Note: the PDK is modified. The flow below ran on IHP SG13G2 with a modified .lib file, in which the cells' delays, pin capacitances and power were randomly rescaled. The results are therefore not those of the original IHP SG13G2. The other PDK files (.lef, .gds, wire RC) are unchanged.

--- src/rtl/updown_counter_if.sv ---
// Handshake-free control/status bundle for updown_counter.
// master drives controls and observes count/tc/ovf; slave is the counter.
interface updown_counter_if #(
    parameter int BITSIZE = 8
);
    logic               en;
    logic               up;
    logic               load;
    logic [BITSIZE-1:0] loadVal;
    logic [BITSIZE-1:0] limit;
    logic               satMode;
    logic               clrFlag;
    logic [BITSIZE-1:0] countReg;
    logic               tc;
    logic               ovf;

    modport master (
        output en, up, load, loadVal, limit, satMode, clrFlag,
        input  countReg, tc, ovf
    );

    modport slave (
        input  en, up, load, loadVal, limit, satMode, clrFlag,
        output countReg, tc, ovf
    );
endinterface

--- src/rtl/updown_counter.sv ---
// Up/down modulo counter with load, wrap/saturate, tc pulse and sticky ovf.
// Optional prescaler enabled by defining UPDOWN_COUNTER_PRESCALE_EN.
module updown_counter #(
    parameter int BITSIZE  = 8,
    parameter int PRESCALE = 4
) (
    input logic              CLK,
    input logic              RST,
    updown_counter_if.slave  bus
);
    logic [BITSIZE-1:0] cnt_q, cnt_d;
    logic               tc_q, tc_d;
    logic               ovf_q, ovf_d;
    logic               step;

    if (BITSIZE < 2 || PRESCALE < 2) begin : g_bad_params
    end

`ifdef UPDOWN_COUNTER_PRESCALE_EN
    localparam int PW = $clog2(PRESCALE);

    logic [PW-1:0] psc_q, psc_d;
    logic          psc_last;

    assign psc_last = (psc_q == PW'(PRESCALE - 1));
    assign step     = bus.en & psc_last;

    always_comb begin
        psc_d = psc_q;
        if (bus.load)
            psc_d = '0;
        else if (bus.en)
            psc_d = psc_last ? '0 : psc_q + 1'b1;
    end

    always_ff @(posedge CLK) begin
        if (RST) psc_q <= '0;
        else     psc_q <= psc_d;
    end
`else
    assign step = bus.en;
`endif

    logic below, above, zero;
    logic up_inc, up_bnd, dn_clamp, dn_dec, dn_bnd;

    assign below    = cnt_q < bus.limit;
    assign above    = cnt_q > bus.limit;
    assign zero     = cnt_q == '0;
    assign up_inc   = bus.up & below;
    assign up_bnd   = bus.up & ~below;
    assign dn_clamp = ~bus.up & above;
    assign dn_dec   = ~bus.up & ~above & ~zero;
    assign dn_bnd   = ~bus.up & zero;

    always_comb begin
        cnt_d = cnt_q;
        tc_d  = 1'b0;
        ovf_d = ovf_q & ~bus.clrFlag;
        if (bus.load) begin
            cnt_d = above_load() ? bus.limit : bus.loadVal;
        end else if (step) begin
            // Boundary set is applied after clear so it wins on the same edge
            unique case (1'b1)
                up_inc:   cnt_d = cnt_q + 1'b1;
                up_bnd: begin
                    cnt_d = bus.satMode ? bus.limit : '0;
                    tc_d  = ~bus.satMode;
                    ovf_d = 1'b1;
                end
                dn_clamp: cnt_d = bus.limit;
                dn_dec:   cnt_d = cnt_q - 1'b1;
                dn_bnd: begin
                    cnt_d = bus.satMode ? '0 : bus.limit;
                    tc_d  = ~bus.satMode;
                    ovf_d = 1'b1;
                end
                default:  cnt_d = cnt_q;
            endcase
        end
    end

    function automatic logic above_load();
        return bus.loadVal > bus.limit;
    endfunction

    always_ff @(posedge CLK) begin
        if (RST) begin
            cnt_q <= '0;
            tc_q  <= 1'b0;
            ovf_q <= 1'b0;
        end else begin
            cnt_q <= cnt_d;
            tc_q  <= tc_d;
            ovf_q <= ovf_d;
        end
    end

    assign bus.countReg = cnt_q;
    assign bus.tc       = tc_q;
    assign bus.ovf      = ovf_q;
endmodule

--- src/flat_wrapper.sv ---
// flat-port wrapper written by rule: the top's interface ports become plain ports
module updown_counter_flat 
#(
    parameter int BITSIZE  = 8,
    parameter int PRESCALE = 4
)
  (CLK, RST, bus_en, bus_up, bus_load, bus_loadVal, bus_limit, bus_satMode, bus_clrFlag, bus_countReg, bus_tc, bus_ovf);
  updown_counter_if #(.BITSIZE(BITSIZE)) bus_i ();
  input logic CLK;
  input logic RST;
  input wire logic [$bits(bus_i.en)-1:0] bus_en;
  input wire logic [$bits(bus_i.up)-1:0] bus_up;
  input wire logic [$bits(bus_i.load)-1:0] bus_load;
  input wire logic [$bits(bus_i.loadVal)-1:0] bus_loadVal;
  input wire logic [$bits(bus_i.limit)-1:0] bus_limit;
  input wire logic [$bits(bus_i.satMode)-1:0] bus_satMode;
  input wire logic [$bits(bus_i.clrFlag)-1:0] bus_clrFlag;
  output wire logic [$bits(bus_i.countReg)-1:0] bus_countReg;
  output wire logic [$bits(bus_i.tc)-1:0] bus_tc;
  output wire logic [$bits(bus_i.ovf)-1:0] bus_ovf;
  assign bus_i.en = bus_en;
  assign bus_i.up = bus_up;
  assign bus_i.load = bus_load;
  assign bus_i.loadVal = bus_loadVal;
  assign bus_i.limit = bus_limit;
  assign bus_i.satMode = bus_satMode;
  assign bus_i.clrFlag = bus_clrFlag;
  assign bus_countReg = bus_i.countReg;
  assign bus_tc = bus_i.tc;
  assign bus_ovf = bus_i.ovf;
  updown_counter #(.BITSIZE(BITSIZE), .PRESCALE(PRESCALE)) u_core (.CLK(CLK), .RST(RST), .bus(bus_i));
endmodule
--- config.mk ---
export PLATFORM = ihp-sg13g2
export DESIGN_NAME = updown_counter_flat
export DESIGN_NICKNAME = d
export VERILOG_FILES = /design/src/rtl/updown_counter_if.sv /design/src/rtl/updown_counter.sv /design/src/flat_wrapper.sv
export SDC_FILE = /design/constraint.sdc
export NUM_CORES = 1
export LEC_CHECK = 0
export ABC_AREA = 1
export BUFFER_PORTS_ARGS = -buffer_cell sg13g2_buf_2
export CAP_MARGIN = 20
export CORE_MARGIN = 30
export CORE_UTILIZATION = 40
export DETAILED_ROUTE_END_ITERATION = 8
export GPL_ROUTABILITY_DRIVEN = 0
export LIB_FILES = /design/modified/sg13g2_stdcell_typ_1p20V_25C.lib
export PLACE_DENSITY_LB_ADDON = 0.08
export SLEW_MARGIN = 30
export SYNTH_ARGS = -nofsm -noshare
export SYNTH_HDL_FRONTEND = slang
export SYNTH_SLANG_ARGS = --single-unit
--- constraint.sdc ---
create_clock -name CLK -period 2.1 [get_ports CLK]
set_input_delay 0.315 -clock CLK [delete_from_list [all_inputs] [get_ports CLK]]
set_output_delay 0.315 -clock CLK [all_outputs]
set_load 0.05 [all_outputs]
--- ihp-sg13g2_excerpts/config.mk ---
# Excerpt of ihp-sg13g2/config.mk
# A value set with ?= is a default, which the design's own settings replace.
export DONT_USE_CELLS += \
sg13g2_lgcp_1 \
sg13g2_sighold \
sg13g2_slgcp_1 \
sg13g2_dfrbp_2
export MIN_ROUTING_LAYER    ?= Metal2
export MAX_ROUTING_LAYER    ?= Metal5
--- ihp-sg13g2_excerpts/tech.lef ---
# Excerpt of ihp-sg13g2/lef/sg13g2_tech.lef
LAYER Metal2
  TYPE ROUTING ;
  DIRECTION VERTICAL ;
  PITCH 0.48 ;
  WIDTH 0.20 ;
END Metal2
LAYER Metal3
  TYPE ROUTING ;
  DIRECTION HORIZONTAL ;
  PITCH 0.42 ;
  WIDTH 0.20 ;
END Metal3
LAYER Metal4
  TYPE ROUTING ;
  DIRECTION VERTICAL ;
  PITCH 0.48 ;
  WIDTH 0.20 ;
END Metal4
LAYER Metal5
  TYPE ROUTING ;
  DIRECTION HORIZONTAL ;
  PITCH 0.42 ;
  WIDTH 0.20 ;
END Metal5
# Excerpt of ihp-sg13g2/lef/sg13g2_stdcell.lef
SITE CoreSite
  CLASS CORE ;
  SIZE 0.48 BY 3.78 ;
END CoreSite
--- ihp-sg13g2_excerpts/setRC.tcl ---
# Excerpt of ihp-sg13g2/setRC.tcl
# kohm/um and pF/um, for estimates until the routed wires are extracted.
set_layer_rc -layer Metal2 -resistance 2.53519E-03 -capacitance 1.69121E-04
set_layer_rc -layer Metal3 -resistance 1.54329E-03 -capacitance 1.82832E-04
set_layer_rc -layer Metal4 -resistance 6.31424E-04 -capacitance 1.66454E-04
set_layer_rc -layer Metal5 -resistance 6.84051E-04 -capacitance 8.57431E-05
set_wire_rc -signal -resistance 2.07259E-03 -capacitance 1.73072E-04
set_wire_rc -clock -resistance 2.48603E-03 -capacitance 1.44812E-04
--- ihp-sg13g2_excerpts/modified/cells.lib ---
/* modified .lib (not the original values) */
/* Excerpt of the modified library that the flow read. Cells: for some kinds of gate, the type with
   the most instances after synthesis (run 1). Some cells of the worst setup path after layout (run
   1) are included. Some of that path's arcs have their delay table, with only the index points near
   the path's slews and loads. The other tables are samples, cut to their first index points.
   Everything else is left out. */
/* /design/modified/sg13g2_stdcell_typ_1p20V_25C.lib (modified) */
library (sg13g2_stdcell_typ_1p20V_25C) {
  delay_model : table_lookup;
  capacitive_load_unit (1,pf);
  leakage_power_unit : "1pW";
  time_unit : "1ns";
  voltage_unit : "1V";
  nom_voltage : 1.2;
  power_lut_template (POWER_7x7ds1) {
    variable_1 : input_transition_time;
    variable_2 : total_output_net_capacitance;
  }
  lu_table_template (TIMING_DELAY_7x7ds1) {
    variable_1 : input_net_transition;
    variable_2 : total_output_net_capacitance;
  }
  power_lut_template (passive_POWER_7x1ds1) {
    variable_1 : input_transition_time;
  }
  cell (sg13g2_a21o_1) {
    area : 12.7008;
    cell_leakage_power : 112.39;
    pin (X) {
      direction : "output";
      function : "((A1*A2)+B1)";
      timing () {
        related_pin : "A1";
        timing_sense : positive_unate;
        timing_type : combinational;
        cell_rise (TIMING_DELAY_7x7ds1) {
          index_1 ("0.0186, 0.0966, 0.174");
          index_2 ("0.001, 0.0234");
          values ( \
            "0.11873, 0.222646", \
            "0.171465, 0.275565", \
            "0.208838, 0.314589" \
          );
        }
      }
    }
    pin (A1) {
      direction : "input";
      capacitance : 0.00342415;
      rise_capacitance : 0.00341457;
      fall_capacitance : 0.00343374;
    }
    pin (A2) {
      direction : "input";
      capacitance : 0.00353725;
      rise_capacitance : 0.00359275;
      fall_capacitance : 0.00348173;
    }
    pin (B1) {
      direction : "input";
      capacitance : 0.00331585;
      rise_capacitance : 0.00339691;
      fall_capacitance : 0.00323481;
    }
  }
  cell (sg13g2_buf_1) {
    area : 7.2576;
    cell_leakage_power : 152.237;
    pin (X) {
      direction : "output";
      function : "A";
    }
    pin (A) {
      direction : "input";
      capacitance : 0.00219549;
      rise_capacitance : 0.00222395;
      fall_capacitance : 0.00216703;
    }
  }
  cell (sg13g2_buf_8) {
    area : 23.5872;
    pin (X) {
      direction : "output";
      function : "A";
      timing () {
        related_pin : "A";
        timing_sense : positive_unate;
        timing_type : combinational;
        cell_fall (TIMING_DELAY_7x7ds1) {
          index_1 ("0.0186, 0.0966, 0.174");
          index_2 ("0.001, 0.1872");
          values ( \
            "0.0794314, 0.162016", \
            "0.126249, 0.210358", \
            "0.157421, 0.244256" \
          );
        }
      }
    }
    pin (A) {
      direction : "input";
      capacitance : 0.00830881;
      rise_capacitance : 0.00844758;
      fall_capacitance : 0.00817004;
    }
  }
  cell (sg13g2_dfrbpq_1) {
    area : 48.9888;
    cell_leakage_power : 709.617;
    pin (Q) {
      direction : "output";
      function : "IQ";
    }
    pin (CLK) {
      direction : "input";
      capacitance : 0.00252041;
      rise_capacitance : 0.00270211;
      fall_capacitance : 0.00230842;
      internal_power () {
        rise_power (passive_POWER_7x1ds1) {
          index_1 ("0.0186, 0.0966");
          values ( \
            "0.0127038, 0.0122596" \
          );
        }
      }
    }
    pin (D) {
      direction : "input";
      capacitance : 0.00129185;
      rise_capacitance : 0.00128267;
      fall_capacitance : 0.00130105;
    }
    pin (RESET_B) {
      direction : "input";
      capacitance : 0.00462886;
      rise_capacitance : 0.0046379;
      fall_capacitance : 0.00462133;
    }
    ff (IQ,IQN) {
      clear : "RESET_B'";
      clocked_on : "CLK";
      next_state : "D";
    }
  }
  cell (sg13g2_dfrbpq_2) {
    area : 50.8032;
    pin (Q) {
      direction : "output";
      function : "IQ";
      timing () {
        related_pin : "CLK";
        timing_sense : non_unate;
        timing_type : rising_edge;
        cell_rise (TIMING_DELAY_7x7ds1) {
          index_1 ("0.0186, 0.0966, 0.174");
          index_2 ("0.001, 0.0468");
          values ( \
            "0.219397, 0.313411", \
            "0.268587, 0.362588", \
            "0.302237, 0.396217" \
          );
        }
      }
    }
    pin (CLK) {
      direction : "input";
      capacitance : 0.00252894;
      rise_capacitance : 0.00271095;
      fall_capacitance : 0.0023166;
    }
    pin (D) {
      direction : "input";
      capacitance : 0.00129518;
      rise_capacitance : 0.00128613;
      fall_capacitance : 0.00130425;
    }
    pin (RESET_B) {
      direction : "input";
      capacitance : 0.00466896;
      rise_capacitance : 0.00467838;
      fall_capacitance : 0.0046611;
    }
    ff (IQ,IQN) {
      clear : "RESET_B'";
      clocked_on : "CLK";
      next_state : "D";
    }
  }
  cell (sg13g2_inv_1) {
    area : 5.4432;
    cell_leakage_power : 76.8639;
    pin (Y) {
      direction : "output";
      function : "!(A)";
      internal_power () {
        related_pin : "A";
        rise_power (POWER_7x7ds1) {
          index_1 ("0.0186, 0.0966, 0.174");
          index_2 ("0.001, 0.0234");
          values ( \
            "0.00206498, 0.00265544", \
            "0.00206437, 0.00232676", \
            "0.0023139, 0.002251" \
          );
        }
      }
    }
    pin (A) {
      direction : "input";
      capacitance : 0.0030395;
      rise_capacitance : 0.00309435;
      fall_capacitance : 0.00298465;
    }
  }
  cell (sg13g2_inv_4) {
    area : 10.8864;
    pin (Y) {
      direction : "output";
      function : "!(A)";
      timing () {
        related_pin : "A";
        timing_sense : negative_unate;
        timing_type : combinational;
        cell_fall (TIMING_DELAY_7x7ds1) {
          index_1 ("0.0186, 0.0966");
          index_2 ("0.001, 0.0936");
          values ( \
            "0.0169152, 0.0749989", \
            "0.0332595, 0.122384" \
          );
        }
      }
    }
    pin (A) {
      direction : "input";
      capacitance : 0.0118944;
      rise_capacitance : 0.0121076;
      fall_capacitance : 0.011681;
    }
  }
  cell (sg13g2_nand2_1) {
    area : 7.2576;
    cell_leakage_power : 74.746;
    pin (Y) {
      direction : "output";
      function : "!(A*B)";
      internal_power () {
        related_pin : "B";
        rise_power (POWER_7x7ds1) {
          index_1 ("0.0186, 0.0966");
          index_2 ("0.001, 0.0234, 0.039");
          values ( \
            "0.00193733, 0.00208386, 0.00205935", \
            "0.00178582, 0.00194866, 0.00195382" \
          );
        }
      }
    }
    pin (A) {
      direction : "input";
      capacitance : 0.00392486;
      rise_capacitance : 0.00398159;
      fall_capacitance : 0.00386814;
    }
    pin (B) {
      direction : "input";
      capacitance : 0.00405024;
      rise_capacitance : 0.0042106;
      fall_capacitance : 0.00388987;
    }
  }
  cell (sg13g2_nand3_1) {
    area : 9.072;
    pin (Y) {
      direction : "output";
      function : "!(A*B*C)";
      timing () {
        related_pin : "A";
        timing_sense : negative_unate;
        timing_type : combinational;
        cell_fall (TIMING_DELAY_7x7ds1) {
          index_1 ("0.0186, 0.0966, 0.174, 0.3294");
          index_2 ("0.001, 0.0234");
          values ( \
            "0.0443689, 0.182045", \
            "0.0701148, 0.219252", \
            "0.0864895, 0.254852", \
            "0.109227, 0.314319" \
          );
        }
      }
    }
    pin (A) {
      direction : "input";
      capacitance : 0.00391649;
      rise_capacitance : 0.00396541;
      fall_capacitance : 0.00386757;
    }
    pin (B) {
      direction : "input";
      capacitance : 0.00409291;
      rise_capacitance : 0.00423628;
      fall_capacitance : 0.00394954;
    }
    pin (C) {
      direction : "input";
      capacitance : 0.00405167;
      rise_capacitance : 0.00421634;
      fall_capacitance : 0.003887;
    }
  }
  cell (sg13g2_o21ai_1) {
    area : 9.072;
    cell_leakage_power : 155.767;
    pin (Y) {
      direction : "output";
      function : "!((A1+A2)*B1)";
      timing () {
        related_pin : "A1";
        timing_sense : negative_unate;
        timing_type : combinational;
        cell_rise (TIMING_DELAY_7x7ds1) {
          index_1 ("0.0186, 0.0966, 0.174");
          index_2 ("0.001, 0.0234");
          values ( \
            "0.101599, 0.339913", \
            "0.144929, 0.389169", \
            "0.173104, 0.431323" \
          );
        }
      }
    }
    pin (A1) {
      direction : "input";
      capacitance : 0.00374242;
      rise_capacitance : 0.00384524;
      fall_capacitance : 0.0036396;
    }
    pin (A2) {
      direction : "input";
      capacitance : 0.00370807;
      rise_capacitance : 0.00391557;
      fall_capacitance : 0.00350056;
    }
    pin (B1) {
      direction : "input";
      capacitance : 0.00356269;
      rise_capacitance : 0.00366258;
      fall_capacitance : 0.0034628;
    }
  }
  cell (sg13g2_or2_1) {
    area : 9.072;
    cell_leakage_power : 75.8307;
    pin (X) {
      direction : "output";
      function : "(A+B)";
      timing () {
        related_pin : "A";
        timing_sense : positive_unate;
        timing_type : combinational;
        cell_fall (TIMING_DELAY_7x7ds1) {
          index_1 ("0.0186, 0.0966");
          index_2 ("0.001, 0.0234");
          values ( \
            "0.113129, 0.191999", \
            "0.148947, 0.228821" \
          );
        }
      }
    }
    pin (A) {
      direction : "input";
      capacitance : 0.00320937;
      rise_capacitance : 0.00319709;
      fall_capacitance : 0.00322165;
    }
    pin (B) {
      direction : "input";
      capacitance : 0.00298626;
      rise_capacitance : 0.00305365;
      fall_capacitance : 0.00291885;
    }
  }
  cell (sg13g2_tiehi) {
    area : 7.2576;
    cell_leakage_power : 37.743;
    pin (L_HI) {
      direction : "output";
      function : "1";
    }
  }
  cell (sg13g2_xnor2_1) {
    area : 14.5152;
    cell_leakage_power : 268.778;
    pin (Y) {
      direction : "output";
      function : "!(A^B)";
      timing () {
        related_pin : "B";
        timing_sense : non_unate;
        timing_type : combinational;
        cell_rise (TIMING_DELAY_7x7ds1) {
          index_1 ("0.0186, 0.0966");
          index_2 ("0.001, 0.0234, 0.039");
          values ( \
            "0.0678816, 0.259502, 0.389136", \
            "0.108632, 0.311361, 0.441412" \
          );
        }
      }
    }
    pin (A) {
      direction : "input";
      capacitance : 0.00607153;
      rise_capacitance : 0.00610738;
      fall_capacitance : 0.00603569;
    }
    pin (B) {
      direction : "input";
      capacitance : 0.00549537;
      rise_capacitance : 0.00551838;
      fall_capacitance : 0.00547237;
    }
  }
}
(results with the modified .lib)
# The excerpt's cells in the synthesized netlist (run 1)
# synth_cell_usage
lib_cell,count,total_area_um2
nand2_1,103,747.5
nand3_1,43,390.1
inv_1,41,223.2
o21ai_1,15,136.1
dfrbpq_1,10,489.9
inv_4,3,32.7
xnor2_1,2,29.0
a21o_1,2,25.4
buf_1,2,14.5
or2_1,1,9.1
tiehi,1,7.3
types not in the excerpt (7),50,479.0
total,273,2583.7

# Slew, load and delay along the final worst setup path (run 1)
# Extracted parasitics: loads include the wires, and delays are computed at the effective capacitance, not at the whole load.
# layout_path_start
kind,register to register
launch_clk_at_ns,0.2218
# layout_path_arcs
lib_cell,pins,edge_in_out,wire_delay_in_ns,input_transition_ns,load_cap_pF,cell_delay_ns
dfrbpq_2,CLK to Q,rise to rise,0.0000,0.0596,0.0303,0.3051
inv_4,A to Y,rise to fall,0.0004,0.0948,0.0071,0.0387
nand2_1,A to Y,fall to rise,0.0000,0.0252,0.0065,0.0411
nand2_1,B to Y,rise to fall,0.0001,0.0460,0.0033,0.0543
inv_1,A to Y,fall to rise,0.0000,0.0353,0.0047,0.0374
nand2b_1,B to Y,rise to fall,0.0000,0.0305,0.0064,0.0652
inv_2,A to Y,fall to rise,0.0000,0.0509,0.0085,0.0386
nand2b_2,B to Y,rise to fall,0.0000,0.0308,0.0086,0.0485
inv_2,A to Y,fall to rise,0.0001,0.0405,0.0115,0.0407
nand3b_1,B to Y,rise to fall,0.0001,0.0346,0.0106,0.1215
nand2_2,B to Y,fall to rise,0.0001,0.1115,0.0112,0.0716
nand3_1,A to Y,rise to fall,0.0001,0.0517,0.0094,0.1086
buf_8,A to X,fall to fall,0.0001,0.1068,0.0348,0.1456
buf_1,A to X,fall to fall,0.0003,0.0386,0.0060,0.0925
xnor2_1,B to Y,fall to rise,0.0000,0.0358,0.0091,0.1470
nand3_1,A to Y,rise to fall,0.0001,0.1572,0.0049,0.1114
or2_1,A to X,fall to fall,0.0000,0.0856,0.0146,0.1922
nand3_1,A to Y,fall to rise,0.0001,0.0749,0.0102,0.0753
nand2_1,A to Y,rise to fall,0.0001,0.0714,0.0045,0.0626
nand2_1,A to Y,fall to rise,0.0000,0.0461,0.0047,0.0424
nand3_1,A to Y,rise to fall,0.0000,0.0493,0.0057,0.0843
nand2_1,A to Y,fall to rise,0.0001,0.0739,0.0045,0.0505
nand2_1,A to Y,rise to fall,0.0000,0.0421,0.0045,0.0531
nand2_1,A to Y,fall to rise,0.0000,0.0443,0.0019,0.0327
# layout_path_end
arrival_ns,2.2849
t_required_ns,2.1743
setup_slack_ns,-0.1106

(results with the modified .lib)
==> flow_metrics.env, run 1 <==
export IMPL_status="finished, violations left"
export IMPL_violations="setup timing"
export IMPL_power_uw=989
export IMPL_drc=0
export IMPL_area_growth_pct=42.8
export IMPL_reg2reg_slack_ns=-0.11
export IMPL_whs_path_depth=2
export IMPL_grt_setup_unrepaired="true"
export IMPL_drtIter0Drc=81
export IMPL_finalNonFillerCells=401
export IMPL_relSlewSlack_pct=88.7
export IMPL_power_density_nw_per_um2=268
export IMPL_antenna_cells=0
export IMPL_clock_sinks=10
export IMPL_period_share_pct=105
export IMPL_synth_top_area_share_pct=28.9
export IMPL_dr_wl_metal4_um=146
export IMPL_ys_ff_latch=10
export IMPL_finalWirelength_mm=6.93
export IMPL_track_usage_pct=4.81
export IMPL_nFillCells=421
export IMPL_hold_class="in2reg"
export IMPL_hp_start="RST"
export IMPL_placed_cells=391
export IMPL_io_pins=33
export IMPL_fin_util_pct=58.3
export IMPL_vias=1860
export IMPL_synth_compound_area_share_pct=6.25
export IMPL_hold_violations=0
export IMPL_path_clk_slew_ns=0.06
export IMPL_synth_area_sq_um=2580
export IMPL_wl_metal2_mm=4.04
export IMPL_yosysSeqAreaShare_pct=19.0
export IMPL_finClkSkew_ns=0.000853
export IMPL_end_kind="register"
export IMPL_cts_root_buffer="buf_4"
export IMPL_initial_core_util_pct=40.8
export IMPL_antenna_found_initial=0
export IMPL_grt_start_max_net_pins=9
export IMPL_final_nets=425
export IMPL_maxCapViolCount=0
export IMPL_required_ns=2.17
export IMPL_tightest_slew_ns=0.284
export IMPL_grt_pass1_wl_mm=10.7
export IMPL_arrival_ns=2.28
export IMPL_core_rowCount=21
export IMPL_fmax_mhz=452
export IMPL_metal3_length_mm=2.75
export IMPL_cts_tree="done"
export IMPL_syn_avg_cell_area_sq_um=9.46
export IMPL_drv_slew=0
export IMPL_clk_latency_ns=0.22
export IMPL_worst_setup_path_type="reg2reg"
export IMPL_htree_levels=1
export IMPL_syn_instance_count=273
export IMPL_synth_comb_area_leader="simple AND/OR/NAND/NOR gates"
export IMPL_crit_fanout=7
export IMPL_synth_xor_area_share_pct=1.12
export IMPL_yosys_top_cells_area="nand2_1 (29%), dfrbpq_1 (19%), nand3_1 (15%)"
export IMPL_r2r_start="u_core.bus.countReg[4]"
export IMPL_nWellTaps=0
export IMPL_wl_per_cell_um=17.3
export IMPL_core_sq_um=6330
export IMPL_grt_pass1_vias=1831
export IMPL_die_h_um=140
export IMPL_drt_pass1_iterations=4
export IMPL_drv_fanout=0
export IMPL_worst_slack_ns=-0.111
export IMPL_ant_nets=0
export IMPL_synthMuxAreaShare_pct=0
export IMPL_crit_path_start_kind="register"
export IMPL_cts_buffer_depth=2
export IMPL_die_area_sq_um=19700
export IMPL_setup_violations=5
export IMPL_place_area_sq_um=3550
export IMPL_leakage_nw=141
export IMPL_yosys_area_top_type="nand2_1"
export IMPL_yosys_warnings=1
export IMPL_cts_made_buffers=3
export IMPL_die_w_um=140
export IMPL_fin_area_sq_um=3690
export IMPL_r2r_end="u_core.bus.countReg[7]"
export IMPL_ir_worst_vdd_mv=2.24
export IMPL_timing_hold_ws_ns=0.313
export IMPL_via_per_inst=4.64
export IMPL_synthDistinctLibCells=18
export IMPL_grt_ovfl_total=0
export IMPL_portBuffers=32
export IMPL_drive_gt1_share_pct=24.4
export IMPL_reg2reg_depth=23
export IMPL_yosys_area_share_simple_pct=57.0
export IMPL_period_minus_slack_ns=2.21
export IMPL_dp_hpwl_mm=6.06
export IMPL_min_to="u_core.bus.ovf"
==> per-layer routing <==
| layer | GRT usage (%) | share of wire, % | vias up |
|---|---|---|---|
| Metal1 | - | - | 1083 |
| Metal2 | 12.9 | 58 | 754 |
| Metal3 | 7.06 | 40 | 23 |
| Metal4 | 0 | 2.1 | 0 |
| Metal5 | 0 | 0 | - |
==> cells in the mapped netlist <==
cell type,count
inv_4,3
buf_4,1
nand2_2,16
nand4_1,3
tiehi,1
a21o_1,2
or2_1,1
nand3_1,43
inv_1,41
nand2_1,103
dfrbpq_1,10
nand2b_1,7
nand2b_2,3
inv_2,19
xnor2_1,2
buf_1,2
o21ai_1,15
nand3b_1,1
==> metrics by stage <==
stage	setup WS [ns]	setup TNS (ns)
final	-0.111	-0.445
after global routing	-0.381	-1.99
after CTS	-0.0748	-0.242
after detailed placement	-0.204	-1.18
after global placement	-0.164	-0.989
after floorplan	-0.0275	-0.0599
==> cells in the final DEF, fill, tap and decap left out, drive strengths merged <==
cell type | netlist | routed
or2 | 1 | 1
nand2 | 119 | 119
dfrbpq | 10 | 10
buf | 3 | 122
inv | 63 | 63
nand3b | 1 | 1
o21ai | 15 | 15
tiehi | 1 | 10
xnor2 | 2 | 2
nand2b | 10 | 10
nand3 | 43 | 43
nand4 | 3 | 3
a21o | 2 | 2
==> flip-flops by register name, indices dropped and copies added (netlist names) <==
register and count:
u_core.bus.tc 1, u_core.bus.ovf 1, u_core.bus.countReg 8
==> worst max-delay path by stage <==
stage,from,slack [ns],depth (start not counted),endpoint
2_1_floorplan,u_core.bus.countReg[5],-0.03,23,u_core.bus.countReg[7]
3_3_place_gp,bus_limit[4],-0.16,25,u_core.bus.countReg[4]
3_5_place_dp,bus_limit[6],-0.20,23,u_core.bus.countReg[5]
4_1_cts,u_core.bus.countReg[7],-0.07,23,u_core.bus.countReg[5]
5_1_grt,u_core.bus.countReg[4],-0.38,23,u_core.bus.countReg[5]
6_report,u_core.bus.countReg[4],-0.11,23,u_core.bus.countReg[7]
==> cell families (layout without fill, tap and decap cells) <==
| group | count (synthesis) | count (layout) |
|---|---|---|
| and+or+nand+nor | 177 | 177 |
| buffers and inverters | 66 | 185 |
| AOI/OAI and AO/OA | 17 | 17 |
| DFF | 10 | 10 |
| xor gates and xnor gates | 2 | 2 |
| other | 1 | 10 |
==> report_power, final <==
group          switching (mW)  internal, mW  total [mW]
Sequential             0.0158         0.327       0.343
Combinational           0.299         0.225       0.524
Clock                  0.0514        0.0706       0.122
==> final cells by class <==
type                    count  area, sq um  area share (%)
multi-input cells         196         1680            45.5
repair buffers            118          976            26.5
flip-flops and latches     10          504            13.7
inverters                  63          406            11.0
tie cells                  10         72.6            1.97
clock buffers               4         50.8            1.38
==> worst max-delay path, stage by stage, from the launching register on <==
cell and delay, ns:
dfrbpq_2 0.31, inv_4 0.04, nand2_1 0.04, nand2_1 0.05, inv_1 0.04, nand2b_1 0.07, inv_2 0.04, nand2b_2 0.05
inv_2 0.04, nand3b_1 0.12, nand2_2 0.07, nand3_1 0.11, buf_8 0.15, buf_1 0.09, xnor2_1 0.15, nand3_1 0.11
or2_1 0.19, nand3_1 0.08, nand2_1 0.06, nand2_1 0.04, nand3_1 0.08, nand2_1 0.05, nand2_1 0.05, nand2_1 0.03
==> what timing repair did <==
item,CTS,global route
setup buffers,6,5
pin swaps,3,6
resized for setup,3,7
setup endpoints to repair,6,8
hold buffers,0,0
Power figures use the tool's default switching activity.
==> inputs of run 2 (changes only) <==
==> constraint.sdc (replaced) <==
create_clock -name CLK -period 2.1 [get_ports CLK]
set_input_delay 0.105 -clock CLK [delete_from_list [all_inputs] [get_ports CLK]]
set_output_delay 0.105 -clock CLK [all_outputs]
set_load 0.05 [all_outputs]
(results with the modified .lib)
==> flow_metrics.env, run 2 (synthesized netlist as in run 1, its figures left out) <==
export IMPL_cts_made_buffers=3
export IMPL_reg2reg_slack_ns=-0.17
export IMPL_violations="setup timing"
export IMPL_placed_cells=372
export IMPL_drive_gt1_share_pct=26.7
export IMPL_worst_slack_ns=-0.174
export IMPL_antenna_cells=0
export IMPL_power_uw=982
export IMPL_hold_class="in2reg"
export IMPL_reg2reg_depth=25
export IMPL_fin_area_sq_um=3600
export IMPL_area_growth_pct=39.3
export IMPL_setup_violations=6
export IMPL_drv_slew=0
export IMPL_io_pins=33
export IMPL_status="finished, violations left"
export IMPL_timing_hold_ws_ns=0.105
export IMPL_r2r_start="u_core.bus.countReg[4]"
export IMPL_vias=1896
export IMPL_antenna_found_initial=0
export IMPL_grt_pass1_vias=1889
export IMPL_fin_tns_setup_ns=-0.912
export IMPL_portBuffers=32
export IMPL_ir_worst_vdd_mv=5.82
export IMPL_track_usage_pct=4.85
export IMPL_via_per_inst=4.87
export IMPL_drv_fanout=0
export IMPL_final_nets=413
export IMPL_arrival_ns=2.35
export IMPL_leakage_nw=143
export IMPL_end_kind="register"
export IMPL_tightest_slew_ns=0.300
export IMPL_grt_setup_unrepaired="true"
export IMPL_die_h_um=140
export IMPL_drt_pass1_iterations=4
export IMPL_die_area_sq_um=19700
export IMPL_wl_per_cell_um=18.2
export IMPL_final_common_cell="nand2_1"
export IMPL_crit_path_start_kind="register"
export IMPL_finalWirelength_mm=7.09
export IMPL_place_ws_ns=-0.105
export IMPL_initial_core_util_pct=40.8
export IMPL_finalNonFillerCells=389
export IMPL_finClkSkew_ns=0.00409
export IMPL_worst_setup_path_type="reg2reg"
export IMPL_largest_register_ffs=8
export IMPL_ant_nets=0
export IMPL_die_w_um=140
export IMPL_cp_startpoint="u_core.bus.countReg[4]"
export IMPL_fin_util_pct=56.9
export IMPL_clk_latency_ns=0.22
export IMPL_maxCapViolCount=0
export IMPL_cts_tree="done"
export IMPL_hold_violations=0
export IMPL_core_sq_um=6330
export IMPL_crit_fanout=5
export IMPL_htree_levels=1
export IMPL_cts_buffer_depth=2
export IMPL_dp_hpwl_mm=5.92
export IMPL_path_clk_slew_ns=0.06
export IMPL_nFillCells=432
export IMPL_cts_root_buffer="buf_4"
export IMPL_required_ns=2.17
export IMPL_period_share_pct=108
export IMPL_relSlewSlack_pct=88.0
export IMPL_clock_sinks=10
export IMPL_power_density_nw_per_um2=273
export IMPL_grt_pass1_wl_mm=11.0
export IMPL_period_minus_slack_ns=2.27
export IMPL_core_rowCount=21
export IMPL_crit_path_end="u_core.bus.countReg[6]"
export IMPL_grt_ovfl_total=0
export IMPL_drc=0
export IMPL_drtIter0Drc=76
export IMPL_fmax_mhz=440
export IMPL_nWellTaps=0
export IMPL_layout_common_cells="nand2_1 (95), buf_1 (67), nand3_1 (43)"
export IMPL_place_area_sq_um=3390
export IMPL_hp_start="RST"
export IMPL_grt_start_max_net_pins=9
export IMPL_hold_buffers=0
export IMPL_r2r_end="u_core.bus.countReg[6]"
==> run 2: cell types whose count changed in the layout (fill, tap and decap cells not counted), sizes merged <==
cell / change
buf: -12
==> run 2: worst min path at each step <==
stage,cells after the start,endpoint,slack [ns]
2_1_floorplan,1,u_core.bus.ovf,0.22
3_3_place_gp,2,u_core.bus.ovf,0.34
3_5_place_dp,4,u_core.bus.tc,0.35
4_1_cts,4,u_core.bus.tc,0.11
5_1_grt,2,u_core.bus.ovf,0.11
6_report,2,u_core.bus.ovf,0.10
==> run 2: per-layer routing <==
| metal | GRT usage, % | wire length, um | part of all wire (%) | vias up |
|---|---|---|---|---|
| Metal2 | 13.1 | 4230 | 60 | 799 |
| Metal4 | 0 | 147 | 2.1 | 0 |
| Metal5 | 0 | 0 | 0 | - |
| Metal3 | 7.04 | 2710 | 38 | 39 |
| Metal1 | - | - | - | 1058 |
==> run 2: cell type report <==
cell class | instances | area (sq um) | area share, %
clock buffers | 4 | 50.8 | 1.41
inverters | 63 | 408 | 11.3
multi-input cells | 196 | 1690 | 47.0
flip-flops and latches | 10 | 504 | 14.0
tie cells | 10 | 72.6 | 2.02
repair buffers | 106 | 871 | 24.2
==> run 2: worst max-delay path: stages, from the launching register on <==
cell,delay (ns)
dfrbpq_2,0.31
inv_4,0.04
nand2_2,0.03
nand2_1,0.05
inv_1,0.04
nand2b_1,0.07
inv_2,0.04
nand2b_2,0.04
inv_2,0.04
nand3b_1,0.13
nand2_2,0.06
nand3_1,0.10
buf_1,0.15
buf_8,0.12
nand2_1,0.05
nand2_1,0.07
inv_1,0.06
nand3_1,0.10
or2_1,0.18
nand3_1,0.06
nand3_1,0.12
nand2_1,0.06
nand2_1,0.08
nand2b_2,0.05
nand2_1,0.06
inv_1,0.04
==> run 2: report_power, final <==
group	switching [mW]	total [mW]	internal, mW
Sequential	0.0150	0.342	0.327
Combinational	0.303	0.518	0.214
Clock	0.0512	0.122	0.0706
==> run 2: timing repair <==
item | CTS | global route
setup buffers | 9 | 9
setup endpoints to repair | 7 | 8
pin swaps | 8 | 15
gates resized for setup | 7 | 11
